--- config.mk ---
export PLATFORM = asap7
export DESIGN_NAME = emio_master
export DESIGN_NICKNAME = d
export VERILOG_FILES = /design/src/rtl/emio_master.sv
export SDC_FILE = /design/constraint.sdc
export NUM_CORES = 1
export LEC_CHECK = 0
export ABC_AREA = 1
export BUFFER_PORTS_ARGS = -buffer_cell BUFx2_ASAP7_75t_R
export CAP_MARGIN = 40
export CORE_UTILIZATION = 53
export CORNER = TC
export DETAILED_ROUTE_END_ITERATION = 10
export PLACE_DENSITY_LB_ADDON = 0.1
export SLEW_MARGIN = 5
export SYNTH_ARGS = -nofsm -noshare
export SYNTH_HDL_FRONTEND = slang
export SYNTH_SLANG_ARGS = --single-unit
--- constraint.sdc ---
# times in ps, capacitances in fF
create_clock -name sysclk -period 480 [get_ports sysclk]
set_clock_uncertainty 20 [all_clocks]
set_input_delay 0 -clock sysclk [delete_from_list [all_inputs] [get_ports sysclk]]
set_output_delay 0 -clock sysclk [all_outputs]
set_load 10 [all_outputs]
--- src/rtl/emio_master.sv ---
// emio_master: PL-side initiator for the EMIO register-bus handshake.
//
// Issues quadlet reads, quadlet writes and (optionally) block writes on the
// processor-facing EMIO vectors, using the same req/done signalling as the PS.
//
// Optional feature macro: EMIO_MASTER_BLKWR_EN enables block writes. When it is
// undefined, cmd_blk_first/cmd_blk_last are ignored and emio_ps_out[52:51] are
// held at 0.
//
// Parameters:
//   SETUP_CYCLES   cycles addr/wdata/tri are held before req_bus or enables rise
//   TIMEOUT_CYCLES wait limit for each done-edge wait (16-bit counter)
//
// Ports:
//   sysclk, reset        clock, synchronous active-high reset
//   cmd_valid/cmd_ready  command handshake
//   cmd_write            1 = write, 0 = read
//   cmd_addr, cmd_wdata  register address and write data
//   cmd_blk_first/last   block-write word markers
//   rsp_valid            one-cycle completion strobe
//   rsp_rdata, rsp_err   read data and error flag, valid with rsp_valid
//   emio_ps_out          [31:0] wdata, [47:32] addr, [48] req_bus, [50] reg_wen,
//                        [51] blk_wstart, [52] blk_wen
//   emio_ps_tri          [31:0] all 1s for a read, 0 for a write
//   emio_ps_in           [31:0] read data, [49] done, [54] grant
module emio_master #(
    parameter int unsigned SETUP_CYCLES   = 2,
    parameter int unsigned TIMEOUT_CYCLES = 4096
) (
    input  logic        sysclk,
    input  logic        reset,
    input  logic        cmd_valid,
    output logic        cmd_ready,
    input  logic        cmd_write,
    input  logic [15:0] cmd_addr,
    input  logic [31:0] cmd_wdata,
    input  logic        cmd_blk_first,
    input  logic        cmd_blk_last,
    output logic        rsp_valid,
    output logic [31:0] rsp_rdata,
    output logic        rsp_err,
    output logic [63:0] emio_ps_out,
    output logic [63:0] emio_ps_tri,
    input  logic [63:0] emio_ps_in
);

`ifdef EMIO_MASTER_BLKWR_EN
    localparam logic BlkEn = 1'b1;
`else
    localparam logic BlkEn = 1'b0;
`endif

    localparam logic [15:0] SetupLast = 16'(SETUP_CYCLES);
    localparam logic [15:0] ToLast    = 16'(TIMEOUT_CYCLES - 1);

    typedef enum logic [2:0] {
        StIdle,
        StSetup,
        StReq,
        StRelease,
        StResp,
        StBlkHold,
        StBlkWord
    } state_e;

    state_e      state_q, state_d;
    logic [15:0] cnt_q, cnt_d;
    logic [15:0] addr_q, addr_d;
    logic [31:0] wdata_q, wdata_d;
    logic        rd_q, rd_d;
    logic        write_q, write_d;
    logic        first_q, first_d;
    logic        last_q, last_d;
    logic        blk_q, blk_d;
    logic        err_q, err_d;
    logic [31:0] rdata_q, rdata_d;
    // Holds cmd_ready low until the first cycle after reset deasserts.
    logic        live_q;

    logic done_meta, done_s;
    logic grant_meta, grant_s;

    logic req_bus, reg_wen, blk_wstart, blk_wen;
    logic first_req;
    logic timeout;

    // grant is synchronised for observability but not used by the sequencer.
    logic unused_in;
    assign unused_in = ^{emio_ps_in[63:55], emio_ps_in[53:50], emio_ps_in[48:32], grant_s};

    always_ff @(posedge sysclk) begin
        if (reset) begin
            done_meta  <= 1'b0;
            done_s     <= 1'b0;
            grant_meta <= 1'b0;
            grant_s    <= 1'b0;
        end else begin
            done_meta  <= emio_ps_in[49];
            done_s     <= done_meta;
            grant_meta <= emio_ps_in[54];
            grant_s    <= grant_meta;
        end
    end

    assign timeout = (cnt_q == ToLast);

    always_comb begin
        state_d = state_q;
        cnt_d   = cnt_q + 16'd1;
        addr_d  = addr_q;
        wdata_d = wdata_q;
        rd_d    = rd_q;
        write_d = write_q;
        first_d = first_q;
        last_d  = last_q;
        blk_d   = blk_q;
        err_d   = err_q;
        rdata_d = rdata_q;

        unique case (state_q)
            StIdle: begin
                err_d = 1'b0;
                if (cmd_valid && live_q) begin
                    addr_d  = cmd_addr;
                    wdata_d = cmd_wdata;
                    rd_d    = ~cmd_write;
                    write_d = cmd_write;
                    first_d = BlkEn & cmd_write & cmd_blk_first;
                    last_d  = BlkEn & cmd_write & cmd_blk_last;
                    state_d = StSetup;
                end
            end
            StSetup: begin
                if (cnt_q == SetupLast) begin
                    state_d = blk_q ? StBlkWord : StReq;
                end
            end
            StReq: begin
                if (done_s) begin
                    if (!write_q) begin
                        rdata_d = emio_ps_in[31:0];
                    end
                    // The first word opens the block: req_bus and blk_wstart stay up.
                    if (first_q) begin
                        blk_d = 1'b1;
                    end
                    state_d = StRelease;
                end else if (timeout) begin
                    err_d   = 1'b1;
                    state_d = StRelease;
                end
            end
            StBlkWord: begin
                if (done_s) begin
                    state_d = StRelease;
                end else if (timeout) begin
                    err_d   = 1'b1;
                    blk_d   = 1'b0;
                    state_d = StRelease;
                end
            end
            StRelease: begin
                if (!done_s) begin
                    if (last_q) begin
                        blk_d = 1'b0;
                    end
                    state_d = StResp;
                end else if (timeout) begin
                    err_d   = 1'b1;
                    blk_d   = 1'b0;
                    state_d = StResp;
                end
            end
            StResp: begin
                state_d = blk_q ? StBlkHold : StIdle;
            end
            StBlkHold: begin
                err_d = 1'b0;
                if (cmd_valid) begin
                    if (!cmd_write || cmd_blk_first) begin
                        // Consumed but not issued; bus outputs stay untouched.
                        err_d   = 1'b1;
                        state_d = StResp;
                    end else begin
                        addr_d  = cmd_addr;
                        wdata_d = cmd_wdata;
                        rd_d    = 1'b0;
                        write_d = 1'b1;
                        first_d = 1'b0;
                        last_d  = cmd_blk_last;
                        state_d = StSetup;
                    end
                end
            end
            default: begin
                state_d = StIdle;
            end
        endcase

        if (state_d != state_q) begin
            cnt_d = '0;
        end
    end

    always_ff @(posedge sysclk) begin
        if (reset) begin
            state_q <= StIdle;
            cnt_q   <= '0;
            addr_q  <= '0;
            wdata_q <= '0;
            rd_q    <= 1'b1;
            write_q <= 1'b0;
            first_q <= 1'b0;
            last_q  <= 1'b0;
            blk_q   <= 1'b0;
            err_q   <= 1'b0;
            rdata_q <= '0;
            live_q  <= 1'b0;
        end else begin
            state_q <= state_d;
            cnt_q   <= cnt_d;
            addr_q  <= addr_d;
            wdata_q <= wdata_d;
            rd_q    <= rd_d;
            write_q <= write_d;
            first_q <= first_d;
            last_q  <= last_d;
            blk_q   <= blk_d;
            err_q   <= err_d;
            rdata_q <= rdata_d;
            live_q  <= 1'b1;
        end
    end

    always_comb begin
        first_req  = (state_q == StReq) && write_q && first_q;
        req_bus    = (state_q == StReq) || (state_q == StBlkWord) || blk_q;
        reg_wen    = write_q && ((state_q == StReq) || (state_q == StBlkWord));
        blk_wen    = BlkEn && (first_req || (state_q == StBlkWord));
        blk_wstart = BlkEn && (first_req || blk_q);

        emio_ps_out = {11'b0, blk_wen, blk_wstart, reg_wen, 1'b0, req_bus, addr_q, wdata_q};
        emio_ps_tri = {32'h0, {32{rd_q}}};

        cmd_ready = live_q && ((state_q == StIdle) || (state_q == StBlkHold));
        rsp_valid = (state_q == StResp);
        rsp_rdata = rdata_q;
        rsp_err   = err_q;
    end

endmodule

After elaboration in Yosys (flattened, before gate mapping)
Cells that the tools add are included.
{"block": "op_classes", "add_sub_neg": 1, "multipliers": 0, "div_mod_pow": 0, "magnitude_cmp": 0, "eq_ne": 18, "shift": 0, "n_mux": 46, "n_bitwise": 2, "n_reduce_logical": 18}
{"cell": "32-bit 2-to-1 mux", "n": 3}
{"cell": "32-bit case mux with 2 select lines", "n": 1}
{"cell": "16-bit 2-to-1 mux", "n": 3}
{"cell": "16-bit case mux with 2 select lines", "n": 1}
{"cell": "3-bit 2-to-1 mux", "n": 10}
{"cell": "1-bit 2-to-1 mux", "n": 21}
{"cell": "3-bit case mux with 6 select lines", "n": 1}
{"cell": "16-bit by 1-bit adder with 16-bit output (second input constant)", "n": 1}
{"cell": "16-bit by 12-bit equality test with 1-bit output (second input constant)", "n": 1}
{"cell": "16-bit by 2-bit equality test with 1-bit output (second input constant)", "n": 1}
{"cell": "2-bit != test (second input constant)", "n": 8}
{"cell": "3-bit equality test (second input constant)", "n": 3}
{"cell": "1-bit case mux with 2 select lines", "n": 4}
{"cell": "3-bit by 2-bit equality test with 1-bit output (second input constant)", "n": 2}
{"cell": "3-bit AND reduction", "n": 2}
{"cell": "5-bit AND reduction", "n": 1}
{"cell": "1-bit logical OR", "n": 4}
{"cell": "1-bit case mux with 4 select lines", "n": 1}
{"cell": "4-bit AND reduction", "n": 1}
{"cell": "4-bit nonzero test", "n": 1}
{"cell": "2-bit OR reduction", "n": 2}
{"cell": "3-bit by 1-bit equality test with 1-bit output (second input constant)", "n": 1}
{"cell": "1-bit logical AND", "n": 3}
{"cell": "3-bit zero test", "n": 1}
{"cell": "7 further kinds", "n": 8}
{"block": "totals", "reg_bits": 108, "latchBits": 0, "mem_bits_rw": 0, "mem_bits_ro": 0, "inputBits": 118, "mem_count": 0}

Longest topological paths before layout
Gate-level depths: netlist of run 1.
{"block": "logic_depth", "word_depth": 7, "ltp_mapped": 12, "mapped_depth_nobuf": 10}

Least setup slack after synthesis of run 1
No wires, ideal clock.
{"block": "synth_path", "path_kind": "reg-to-reg", "start": "register cnt_q[4]", "end": "register cnt_q[10]", "setup_time_ps": 20.8, "t_arrival_ps": 277.1, "setup_slack_ps": 162.1, "path_stages_with_launch": 12, "n_path_buf": 1, "synth_period_minus_slack_ps": 317.9, "path_cell_list": "DFFHQNx1 > NOR2x2 > NAND2x2 > INVx1 > NAND2x1 > OAI21x1 > NOR2x1 > NOR2x1 > AOI21x1 > NAND2x2 > BUFx12f > NOR3x1"}
{"block": "synth_between", "elab_chain_cells": 6, "word_cells_on_any_way": 11, "classes_between": "add/sub (1); eq/ne (3); mux (6); reduce/logical (1)"}
{"element": "from (decl)", "line_no": "67", "text": "logic [15:0] cnt_q, cnt_d;"}
{"element": "from (signal assigned)", "line_no": "221", "text": "cnt_q <= cnt_d;"}
{"element": "16-bit by 12-bit equality test with 1-bit output", "line_no": "105", "text": "assign timeout = (cnt_q == ToLast);"}
{"element": "3-bit 2-to-1 mux (on tied branches)", "line_no": "148, 156, 168"}
{"element": "3-bit 2-to-1 mux (on tied branches)", "line_no": "139, 163"}
{"element": "3-bit case mux with 6 select lines", "line_no": "120", "text": "unique case (state_q)"}
{"element": "3-bit != test", "line_no": "200", "text": "if (state_d != state_q) begin"}
{"element": "2-bit OR reduction (no source line)"}
Several ways; a longest one is shown, not always the timed one.
A chain may end at the register's enable or synchronous reset.

Worst setup path in the final report of run 1
{"block": "layout_path", "start": "register state_q[2]", "end": "register addr_q[14]"}
{"block": "layout_between", "elab_chain_cells": 3, "word_cells_on_any_way": 8, "classes_between": "eq/ne (4); mux (1); reduce/logical (3)"}
{"element": "from (decl)", "line_no": "66", "text": "state_e state_q, state_d;"}
{"element": "from (signal assigned)", "line_no": "207", "text": "state_q <= StIdle;"}
{"element": "from (signal assigned)", "line_no": "220", "text": "state_q <= state_d;"}
{"element": "3-bit equality test or 3-bit zero test (tied branches)", "line_no": "120"}
{"element": "2-bit != test (no source line) or 2-bit nonzero test (tied branches)"}
{"element": "4-bit AND reduction (no source line)"}
{"element": "to (signal assigned)", "line_no": "222", "text": "addr_q <= addr_d;"}
{"element": "to (decl)", "line_no": "68", "text": "logic [15:0] addr_q, addr_d;"}
Several ways; a longest one is shown, not always the timed one.

==> impl.org, run 1 <==
** Critical path
- Data on the critical path is required at its endpoint by 515 ps.
- Critical register-to-register path startpoint :: state_q[2]$_SDFF_PP0_
- The worst setup path is launched from a flop.
- STA classifies the critical path endpoint as a flop.
- Number of cells traversed by the worst register-to-register path :: 10
- Critical path start-end classification :: reg -> reg
- In this run the worst path has a maximum fanout of 22.
- For the worst setup path, the data arrival time is 445 ps.
- Register-to-register setup slack :: 71 ps
- The worst register-to-register path ends at addr_q[14]$_SDFFE_PP0P_.

** Power
- Max rail drop VDD :: 0.00260 V
- Leakage power total :: 0.114 uW
- In this run the power density over the cells is 6170 nW/um^2.

** Synthesis
- #FFs+latches synth :: 107
- In the synthesized netlist, the number of instances is 658.
- Area leader, netlist :: DFFHQNx1_ASAP7_75t_R
- The commonest cells after synthesis are BUFx2_ASAP7_75t_R, DFFHQNx1_ASAP7_75t_R, OA21x2_ASAP7_75t_R, INVx1_ASAP7_75t_R.
- The number of different library cells used by synthesis comes to 33.
- Most used DFF post-synth :: DFFHQNx1_ASAP7_75t_R
- The cell area that synthesis handed to floorplanning was 80.4 sq um.
- Fraction of post-synthesis cell area in the top cell type by area :: 0.388
- Averaged over all synthesized cells, the footprint is 0.122 sq um.
- After synthesis, the share of flip-flops with an asynchronous set or reset is 0.
- Synth warnings :: 1
- Area contributors post-synth :: DFFHQNx1_ASAP7_75t_R, OA21x2_ASAP7_75t_R, BUFx2_ASAP7_75t_R, INVx1_ASAP7_75t_R, OA211x2_ASAP7_75t_R
- Of the synthesized area, sequential elements account for 0.388.
- Most frequently used cell type in the post-synthesis netlist :: BUFx2_ASAP7_75t_R

** Floorplan
- Initial core utilization :: 0.540
- In this run the count of I/O pins placed on the die edge is 281.
- From left edge to right edge, the die measures 14.3 microns.
- The die covers 205 sq um.
- The core region is 149 sq um.
- Placement row count :: 45
- Vertical extent of the die :: 14.3 microns

** Placed design
- The count of buffers added on input and output ports is 203.
- Once placement completed, the tool counted placed cells totaling 885.
- Placer congestion estimate :: 0.569
- The wire-length estimate of the detail-placed layout is 1.25 mm.
- Cell area reported after detailed placement :: 91.4 sq um
- Worst Setup Slack post-DPL :: 92.1 ps

** CTS
- The H-tree was split into 3 levels.
- Worst-case clock buffer depth :: 2
- TritonCTS built the clock tree.
- Clock-pin slew on the worst setup and hold paths :: 32 ps
- Buffers inserted during clock tree synthesis total 9.
- The tree built by TritonCTS fans out to 107 sinks.
- Clock network latency to the later pin of the worst-skew pair :: 69 ps
- Post_cts resized :: 0
- The tree is rooted in a BUFx4_ASAP7_75t_R.
- Setup bufs post-CTS :: 0

** Worst hold path
- Worst hold-check path type :: in -> reg
- In this run the most critical hold path is launched from cmd_addr[1].
- Hold path cells :: 6
- For hold timing, the worst endpoint is addr_q[1]$_SDFFE_PP0P_.

** STA
- Final setup violation count :: 0
- Post-route minimum period :: 409 ps
- In this run the tightest slew margin relative to its limit is 0.223.
- Setup repair after global routing left no endpoint under its margin.
- Final Hold Slack :: -0.329 ps
- In the final timing run, aggregate negative setup slack is 0 ps.
- In the finished design, the share of the clock period the worst path needs comes to 0.853.
- Fmax :: 2440 MHz
- Setup slack of the critical path after layout :: 70.5 ps
- Pins over their slew limit :: 0
- Transition at the pin with the smallest max-transition slack :: 249 ps
- The final number of hold-violating endpoints is 1.

** Run status
- Run status :: complete, but fails checks
- Violated checks :: hold timing

** Routing
- Number of nets still failing antenna checks after routing :: 0
- The pre-antenna-repair detailed-routing pass consisted of 4 iterations.
- The final route contains 7731 vias.
- After detailed routing, the number of remaining DRC violations is 0.
- Starting DRC count in detailed routing :: 210
- Wires add up to 2.32 mm.
- Post-detailed-route via-to-cell ratio :: 6.17
- Dividing the detail-routed wire length by the instance count gives 1.85 microns.

** Cells and area
- The net count of the finished layout is 1276.
- Antenna Diode Count :: 0
- Final cell area excluding filler cells :: 119 sq um
- Post-route insts no fill :: 1253
- Area growth from synthesis to final layout :: 47.7%
- Number of fill cells :: 601
- Of the cells placed in the final design, the portion with a size suffix greater than 1 is 0.648.

** GRT
- M2 track demand over resource :: 0.237
- Vias in the first global route :: 6419
- First-pass GRT wire length :: 2.98 mm
- GRT Total Usage :: 0.109
- Layer with the highest usage after global routing :: M2
- M3 track utilization from global routing :: 0.211
- Remaining global-route overflow :: 0
- GR M4 Demand/Resource :: 0.0314
- Entering global routing, the biggest net connects 61 pins.

** Flow run
- Number of max-cap violations :: 0
## per-stage QoR
step           hold WS, ps   util  total power [uW]
6_report            -0.329  0.798               733
5_1_grt             -0.509  0.798               748
4_1_cts              -39.2  0.715               706
3_5_place_dp          2.51  0.614               537
3_3_place_gp          2.26  0.614               536
2_1_floorplan        -24.5      -               508
## layout by cell type (no fill, tap or decap), types with 7 or more instances in the layout
cell type,n
OA211x2_ASAP7_75t_R,32
TIELOx1_ASAP7_75t_R,46
NOR3x1_ASAP7_75t_R,18
XNOR2x2_ASAP7_75t_R,8
BUFx4_ASAP7_75t_R,9
AND3x1_ASAP7_75t_R,7
DFFHQNx1_ASAP7_75t_R,107
AND2x2_ASAP7_75t_R,9
NOR2x1_ASAP7_75t_R,26
AO21x1_ASAP7_75t_R,12
OA21x2_ASAP7_75t_R,105
INVx1_ASAP7_75t_R,102
AOI21x1_ASAP7_75t_R,9
OAI21x1_ASAP7_75t_R,10
BUFx2_ASAP7_75t_R,556
OR4x1_ASAP7_75t_R,33
NAND2x1_ASAP7_75t_R,33
## flip-flops by register name, summed over array words and instances (netlist names), 3 cells and up
name,flops
wdata_q,32
state_q,3
rsp_rdata,32
cnt_q,16
addr_q,16
## worst max path at each step
| stage | startpoint | endpoint | slack, ps | cells after the start |
|---|---|---|---|---|
| after floorplan | cnt_q[4]$_SDFF_PP0_ | cnt_q[10]$_SDFF_PP0_ | 162 | 11 |
| after global placement | state_q[2]$_SDFF_PP0_ | wdata_q[3]$_SDFFE_PP0P_ | 96 | 9 |
| after detailed placement | state_q[2]$_SDFF_PP0_ | wdata_q[2]$_SDFFE_PP0P_ | 92 | 9 |
| after CTS | state_q[2]$_SDFF_PP0_ | wdata_q[2]$_SDFFE_PP0P_ | 74 | 10 |
| after global routing | state_q[2]$_SDFF_PP0_ | addr_q[14]$_SDFFE_PP0P_ | 62 | 10 |
| final | state_q[2]$_SDFF_PP0_ | addr_q[14]$_SDFFE_PP0P_ | 71 | 10 |
## layout make-up
type,instances,area [sq um],share of cell area
Tie cell,46,2.01,0.0169
Clock inverter,3,0.219,0.00184
Clock buffer,13,1.52,0.0128
Tap cell,90,2.62,0.0221
Sequential cell,107,31.2,0.263
Inverter,110,5.00,0.0421
Timing Repair Buffer,561,41.0,0.346
Multi-Input combinational cell,323,35.2,0.296
## power by group
group | switching, uW | internal (uW) | total, uW
Combinational | 183 | 107 | 290
Clock | 86.9 | 59.8 | 147
Sequential | 8.07 | 288 | 296
Total | 278 | 455 | 733
## cells by family (layout without fill, tap and decap cells)
kind of cell,after synthesis,in the layout,share of synthesized area
compound gates,169,169,0.223
xor+xnor,11,11,0.0219
buf+inv,227,687,0.174
flops,107,107,0.388
other cells,1,46,0.000544
simple gates,143,143,0.193
## repair_timing
item                                   CTS  global route
setup endpoints to repair                0             0
endpoints found under the hold margin  104            76
hold buffers                           183           169
## worst max-delay path: stages (launching register included)
cell and delay (ps):
DFFHQNx1_ASAP7_75t_R 102, INVx4_ASAP7_75t_R 24, NAND3x2_ASAP7_75t_R 24, INVx2_ASAP7_75t_R 17, OAI21x1_ASAP7_75t_R 13, NAND2x1_ASAP7_75t_R 13
NOR2x1_ASAP7_75t_R 52, BUFx3_ASAP7_75t_R 55, OA21x2_ASAP7_75t_R 33, OA21x2_ASAP7_75t_R 23, BUFx2_ASAP7_75t_R 18
## per-layer routing
metal  share of wire  wire, microns
M7                 0              0
M6                 0              0
M5             0.074            171
M4              0.10            237
M3              0.50           1160
M2              0.32            755
(Power assumes the default switching activity.)
==> run 2: changes to the inputs <==
--- a/config.mk
+++ b/config.mk
@@ -8,6 +8,7 @@
 export ABC_AREA = 1
 export BUFFER_PORTS_ARGS = -buffer_cell BUFx2_ASAP7_75t_R
 export CAP_MARGIN = 40
+export CORE_MARGIN = 1.5
 export CORE_UTILIZATION = 53
 export CORNER = TC
 export DETAILED_ROUTE_END_ITERATION = 10
==> impl.org, run 2 (synthesized netlist as in run 1, its figures left out) <==
** Floorplan
- The overall die area is 235 sq um (was 205 sq um).
- The width of the die came to 15.3 microns (was 14.3 microns).
- The number of rows in the core area is 45 (unchanged).
- The initial core utilization is 0.540 (unchanged).
- The vertical die dimension came to 15.3 microns (was 14.3 microns).
- Area of the core region :: 149 sq um (unchanged)
- The number of top-level design ports is 281 (unchanged).

** CTS
- The root buffer cell was BUFx4_ASAP7_75t_R (unchanged).
- H-tree Lvls :: 3 (unchanged)
- The total number of clock tree sinks was 107 (unchanged).
- Clock-pin slew on the worst setup and hold paths :: 30 ps (was 32 ps)
- The number of buffers created by CTS was 9 (unchanged).
- CTS tree :: built (unchanged)
- The later-pin clock latency in the skew report is 68 ps (was 69 ps).
- The maximum buffer depth of the clock tree is 2 (unchanged).

** Power
- Reg power frac :: 0.399 (was 0.404)
- Sw Ratio :: 0.378 (was 0.379)
- Part of the power in the clock network :: 0.208 (was 0.200)
- The worst vdd rail ir drop was 0.00206 V (was 0.00260 V).
- Cell area power density :: 6220 nW/um^2 (was 6170 nW/um^2)
- Total design power :: 743 uW (was 733 uW)
- The part of the total power dissipated in combinational logic came to 0.393 (was 0.396).
- Leakage power total :: 0.115 uW (was 0.114 uW)
- Switching component of the power :: 281 uW (was 278 uW)
- The internal power contribution came to 462 uW (was 455 uW).

** Critical path
- Number of buffers and inverters on the critical path :: 4 (unchanged)
- Cell occurring most often along the worst timing path :: OA21x2_ASAP7_75t_R (unchanged)
- Number of cells traversed by the worst register-to-register path :: 10 (unchanged)
- The arrival time of the worst setup path was 422 ps (was 445 ps).
- Highest net fanout along the worst path :: 31 (was 22)
- The origin of the critical flop-to-flop path is state_q[2]$_SDFF_PP0_ (unchanged).
- The sort of element at the start of the critical path is a flop (unchanged).
- Endpoint required time on the critical path :: 517 ps (was 515 ps)
- The type of the setup path with the least slack was reg -> reg (unchanged).
- Launching element of the worst setup path :: state_q[2]$_SDFF_PP0_ (unchanged)
- Slowest cell on the critical path :: DFFHQNx1_ASAP7_75t_R (unchanged)
- Crit path max-delay family :: buffers and inverters (unchanged)
- The total stage count of the critical path came to 10 (unchanged).
- Largest incremental delay on the critical path :: 101 ps (was 102 ps)
- Type of element capturing the critical path :: flop (unchanged)
- CP cell instances :: INVx4, NAND3x2, INVx2, OAI21x1, NAND2x1, NOR2x1, BUFx3, OA21x2, OA21x2, BUFx2 (unchanged)

** Routing
- Post-detailed-route via-to-cell ratio :: 6.27 (was 6.17)
- The wire length per cell after detailed routing is 1.97 microns (was 1.85 microns).
- The final antenna-violating net count is 0 (unchanged).
- The final wirelength came to 2.49 mm (was 2.32 mm).
- Vias after detailed routing :: 7897 (was 7731)
- The number of DRC violations after detailed-routing iteration 0 was 94 (was 210).
- DRC errors left :: 0 (unchanged)
- The first-pass iteration count of the detailed router was 4 (unchanged).

** Cells and area
- The share of cells above drive strength 1 was 0.650 (was 0.648).
- The most common library cell in the layout ignoring fill and taps was BUFx2_ASAP7_75t_R (unchanged).
- The number of standard cells in the layout, taps in and fillers out was 1260 (was 1253).
- The area growth from synthesis to layout came to 48.4% (was 47.7%).
- Highest-count cells in the layout ignoring fill and taps: BUFx2_ASAP7_75t_R, DFFHQNx1_ASAP7_75t_R, OA21x2_ASAP7_75t_R (unchanged).
- The total number of nets in the final design came to 1283 (was 1276).
- The antenna diode instance count was 0 (unchanged).
- Number of fill cells :: 622 (was 601)

** STA
- The final number of hold-violating endpoints was 0 (was 1).
- Post-route minimum period :: 385 ps (was 409 ps)
- Final Hold Slack :: 3.42 ps (was -0.329 ps)
- Unrepaired setup endpoints after global routing: no (unchanged).
- The total negative setup slack is 0 ps (unchanged).
- The portion of the clock cycle consumed by the worst path in the final layout was 0.802 (was 0.853).
- Fmax :: 2600 MHz (was 2440 MHz)
- The max-slew violation total from the final report is 0 (unchanged).
- The count of final setup violators came to 0 (unchanged).
- Relative slew margins :: 0.222 (was 0.223)
- The slew at the pin closest to its max-slew limit was 249 ps (about the same).

** GRT
- The via count of the first global-routing pass is 6488 (was 6419).
- The first-pass GRT wire length was 3.08 mm (was 2.98 mm).
- The global-route total usage across every layer came to 0.102 (was 0.109).
- The overall overflow remaining after global route was 0 (unchanged).
- Pin count of the biggest net entering global routing :: 57 (was 61)

** Placed design
- The number of placed instances with taps included came to 885 (unchanged).
- Placer congestion estimate :: 0.552 (was 0.569)
- The placed wire-length estimate after detailed placement is 1.39 mm (was 1.25 mm).
- PortBufs :: 203 (unchanged)

** Worst hold path
- Worst hold-check path type :: in -> reg (unchanged)
- The worst hold path cell count is 7 (was 6).
- The beginning of the worst hold path was cmd_write (was cmd_addr[1]).

** Run status
- Run status :: completed (was complete, but fails checks)

** Flow run
- The number of maximum-capacitance constraint violations came to 0 (unchanged).
-- run 2: layer usage --
metal / track usage / wire length [microns] / vias to the layer above / share of wire
M1: - / - / 3019 / -
M5: 0.0460 / 183 / 0 / 0.074
M4: 0.0285 / 236 / 184 / 0.095
M2: 0.211 / 809 / 4072 / 0.33
M6: 0 / 0 / 0 / 0
M7: 0 / 0 / - / 0
M3: 0.211 / 1260 / 622 / 0.51
-- run 2: final timing paths --
| kind | slack [ps] | to |
|---|---|---|
| worst max register to register | 95 | addr_q[11]$_SDFFE_PP0P_ |
| worst min register to register | 44 | done_s$_SDFF_PP0_ |
| worst min-delay path | 3 | rsp_err$_SDFFE_PP0P_ |
| worst max-delay path | 95 | addr_q[11]$_SDFFE_PP0P_ |
-- run 2: cell type report --
type                            instances  area (sq um)  area share
Timing Repair Buffer                  568          41.5       0.348
Multi-Input combinational cell        323          35.2       0.295
Sequential cell                       107          31.2       0.261
Inverter                              110          5.00      0.0419
Tap cell                               90          2.62      0.0220
Tie cell                               46          2.01      0.0169
Clock buffer                           14          1.68      0.0140
Clock inverter                          2         0.175     0.00147
-- run 2: through the flow --
| stage | util | instance area, sq um | worst slack (ps) |
|---|---|---|---|
| 3_5_place_dp | 0.613 | 91.3 | 117 |
| 4_1_cts | 0.715 | 107 | 95.3 |
| 3_3_place_gp | 0.613 | 91.3 | 120 |
| 6_report | 0.801 | 119 | 95.2 |
| 5_1_grt | 0.801 | 119 | 82.4 |
| 2_1_floorplan | - | 82.4 | 162 |
-- run 2: worst register-to-register path: cells and delay by family, from the launching register on --
| kind | cells | stage delay (ps) |
|---|---|---|
| flops | 1 | 101 |
| compound gates | 3 | 80 |
| simple gates | 3 | 59 |
| buf+inv | 4 | 114 |
-- run 2: timing repair --
action                    in CTS  in global routing
setup buffers                  0                  0
hold buffers                 183                176
hold endpoints to repair     104                 76
resized for setup              0                  0
-- run 2: power by group through the flow --
stage | Sequential [uW] | Combinational, uW | Clock (uW)
after floorplan | 305 | 203 | 0
after global routing | 297 | 299 | 162
after detailed placement | 307 | 230 | 0
after CTS | 295 | 264 | 154
final | 296 | 292 | 154
after global placement | 307 | 229 | 0
==> run 3: changes to the inputs <==
--- a/config.mk
+++ b/config.mk
@@ -9,7 +9,7 @@
 export BUFFER_PORTS_ARGS = -buffer_cell BUFx2_ASAP7_75t_R
 export CAP_MARGIN = 40
 export CORE_MARGIN = 1.5
-export CORE_UTILIZATION = 53
+export CORE_UTILIZATION = 49
 export CORNER = TC
 export DETAILED_ROUTE_END_ITERATION = 10
 export PLACE_DENSITY_LB_ADDON = 0.1
==> constraint.sdc (replaced) <==
# times in ps, capacitances in fF
create_clock -name sysclk -period 360 [get_ports sysclk]
set_clock_uncertainty 20 [all_clocks]
set_input_delay 0 -clock sysclk [delete_from_list [all_inputs] [get_ports sysclk]]
set_output_delay 0 -clock sysclk [all_outputs]
set_load 10 [all_outputs]
==> impl.org, run 3 (synthesized netlist as in run 1, its figures left out) <==
** Run status
- Run status: completed (unchanged).

** Power
- The part of the total power dissipated in combinational logic is 0.378 (was 0.393).
- Switching component of the power :: 377 uW (was 281 uW)
- Leakage power total :: 0.118 uW (was 0.115 uW)
- The share of power burned in registers is 0.376 (was 0.399).
- Cell area power density :: 8650 nW/um^2 (was 6220 nW/um^2)
- P_int :: 673 uW (was 462 uW)
- The worst vdd rail ir drop came to 0.00319 V (was 0.00206 V).
- Sw Ratio :: 0.359 (was 0.378)
- The clock share of power is 0.247 (was 0.208).
- The final total power came to 1050 uW (was 743 uW).

** Cells and area
- The number of standard cells in the layout, taps in and fillers out was 1273 (was 1260).
- Number of fill cells :: 727 (was 622)
- Area growth from synthesis to final layout :: 50.9% (was 48.4%)
- Antenna Diode Count :: 0 (unchanged)
- Highest-count cells in the layout ignoring fill and taps :: BUFx2_ASAP7_75t_R, DFFHQNx1_ASAP7_75t_R, OA21x2_ASAP7_75t_R (unchanged)
- Post-layout nets :: 1293 (was 1283)
- The share of cells above drive strength 1 came to 0.654 (was 0.650).
- Most common cell after layout, fill and taps aside :: BUFx2_ASAP7_75t_R (unchanged)
- The final standard cell area without fillers is 121 sq um (was 119 sq um).

** CTS
- The later-pin clock latency in the skew report came to 67 ps (was 68 ps).
- Number of sinks on the clock net :: 107 (unchanged)
- Clock root cell :: BUFx4_ASAP7_75t_R (unchanged)
- CTS tree :: built (unchanged)
- The clock transition at the register clock pins on the worst setup and hold paths after CTS was 30 ps (about the same).
- The number of buffers created by CTS is 9 (unchanged).
- The maximum buffer depth of the clock tree is 2 (unchanged).
- H-tree Lvls :: 3 (unchanged)

** GRT
- First-pass GRT wire length :: 3.15 mm (was 3.08 mm)
- The overall overflow remaining after global route was 0 (unchanged).
- The via count of the first global-routing pass is 6527 (was 6488).
- GRT Total Usage :: 0.0975 (was 0.102)
- Pin count of the biggest net entering global routing :: 59 (was 57)

** STA
- The slew at the pin closest to its max-slew limit is 195 ps (was 249 ps).
- Unrepaired setup endpoints after global routing: no (unchanged).
- Final setup violation count :: 0 (unchanged)
- The worst hold slack across all endpoints came to 3.79 ps (was 3.42 ps).
- The max-slew violation total from the final report was 0 (unchanged).
- The worst max-slew margin expressed relative to the limit is 0.391 (was 0.222).
- The achievable frequency is 2890 MHz (was 2600 MHz).
- The total negative setup slack came to 0 ps (unchanged).
- Post-route minimum period :: 346 ps (was 385 ps)
- Post-route fraction of the period consumed by the critical path :: 0.961 (was 0.802)
- Hold Vio Cnt, Final :: 0 (unchanged)

** Placed design
- Dpl hpwl :: 1.44 mm (was 1.39 mm)
- The area after detailed placement was 92.2 sq um (was 91.3 sq um).
- Number of cells in the design after placement :: 896 (was 885)
- The number of port buffers came to 203 (unchanged).
- The placer's final routability congestion estimate is 0.558 (was 0.552).

** Worst hold path
- Worst hold-check path type :: in -> reg (unchanged)
- The beginning of the worst hold path is cmd_addr[13] (was cmd_write).

** Routing
- The final antenna-violating net count is 0 (unchanged).
- Top routing layer in use :: M5 (unchanged)
- Vias after detailed routing :: 7889 (was 7897)
- Final routed wire length divided by cell count :: 2.00 microns (was 1.97 microns)
- Router iterations before antenna repair :: 4 (unchanged)
- M3 wire len :: 1.30 mm (was 1.26 mm)
- DRC errors left :: 0 (unchanged)
- The number of DRC violations after detailed-routing iteration 0 was 204 (was 94).
- The routed length on M4 was 228 microns (was 236 microns).
- M2 WL :: 836 microns (was 809 microns)
- Post-detailed-route via-to-cell ratio :: 6.20 (was 6.27)
- Total Routed Length :: 2.55 mm (was 2.49 mm)

** Floorplan
- The number of rows in the core area was 47 (was 45).
- Initial core utilization :: 0.495 (was 0.540)
- Number of placed I/O pins :: 281 (unchanged)
- Vertical extent of the die :: 15.8 microns (was 15.3 microns)
- Die Footprint :: 250 sq um (was 235 sq um)
- The area of the core region was 162 sq um (was 149 sq um).
- The width of the die is 15.8 microns (was 15.3 microns).

** Critical path
- Critical path start-end classification :: reg -> reg (unchanged)
- Highest net fanout along the worst path :: 28 (was 31)
- Endpoint required time on the critical path :: 397 ps (was 517 ps)
- Launching element of the worst setup path :: state_q[0]$_SDFF_PP0_ (was state_q[2]$_SDFF_PP0_)
- The sort of element at the start of the critical path was a flop (unchanged).
- The origin of the critical flop-to-flop path was state_q[0]$_SDFF_PP0_ (was state_q[2]$_SDFF_PP0_).
- The arrival time of the worst setup path came to 383 ps (was 422 ps).
- The kind of end point of the critical path is a flop (unchanged).

** Flow run
- The number of maximum-capacitance constraint violations was 0 (unchanged).
[run 3: path summary, 6_finish.rpt]
path | endpoint | slack (ps) | cells past startpoint
worst min-delay path | addr_q[13]$_SDFFE_PP0P_ | 4 | 6
worst max-delay path | wdata_q[18]$_SDFFE_PP0P_ | 14 | 10
worst max register to register | wdata_q[18]$_SDFFE_PP0P_ | 14 | 10
worst min register to register | done_s$_SDFF_PP0_ | 45 | 2
[run 3: area by class of cell]
cell class	instances	area [sq um]	share of cell area
Multi-Input combinational cell	323	35.2	0.290
Tie cell	46	2.01	0.0166
Clock buffer	15	2.52	0.0208
Timing Repair Buffer	578	42.7	0.352
Inverter	110	5.00	0.0412
Tap cell	94	2.74	0.0226
Sequential cell	107	31.2	0.257
[run 3: what timing repair did]
item | 4_1_cts | 5_1_grt
setup buffers | 0 | 7
hold endpoints to repair | 103 | 76
resized for setup | 0 | 1
setup endpoints to repair | 0 | 18
hold buffers | 183 | 172
[run 3: metal layers]
| layer | track usage | up-vias |
|---|---|---|
| M1 | - | 3038 |
| M2 | 0.206 | 4104 |
| M3 | 0.198 | 579 |
| M4 | 0.0299 | 168 |
| M5 | 0.0410 | 0 |
| M6 | 0 | 0 |
| M7 | 0 | - |
[run 3: worst max-delay path, stage by stage, from the launching register on]
cell                  delay, ps
DFFHQNx1_ASAP7_75t_R         84
INVx5_ASAP7_75t_R            22
NAND3x2_ASAP7_75t_R          20
INVx2_ASAP7_75t_R            15
OAI21x1_ASAP7_75t_R          14
NAND2x1_ASAP7_75t_R          13
NOR2x1_ASAP7_75t_R           19
BUFx3_ASAP7_75t_R            46
OA21x2_ASAP7_75t_R           36
OA21x2_ASAP7_75t_R           22
BUFx2_ASAP7_75t_R            18
[run 3: through the flow]
stage / setup slack [ps] / util
4_1_cts: 8.74 / 0.666
3_3_place_gp: 20.5 / 0.568
3_5_place_dp: 15.8 / 0.568
2_1_floorplan: 42.1 / -
5_1_grt: 0.965 / 0.747
6_report: 13.9 / 0.747
[run 3: power groups by stage]
stage	Sequential, uW	Clock, uW	Combinational (uW)
finish	394	259	396
global route	395	268	407
CTS	393	258	355
detailed placement	409	0	310
global placement	409	0	308
floorplan	407	0	271
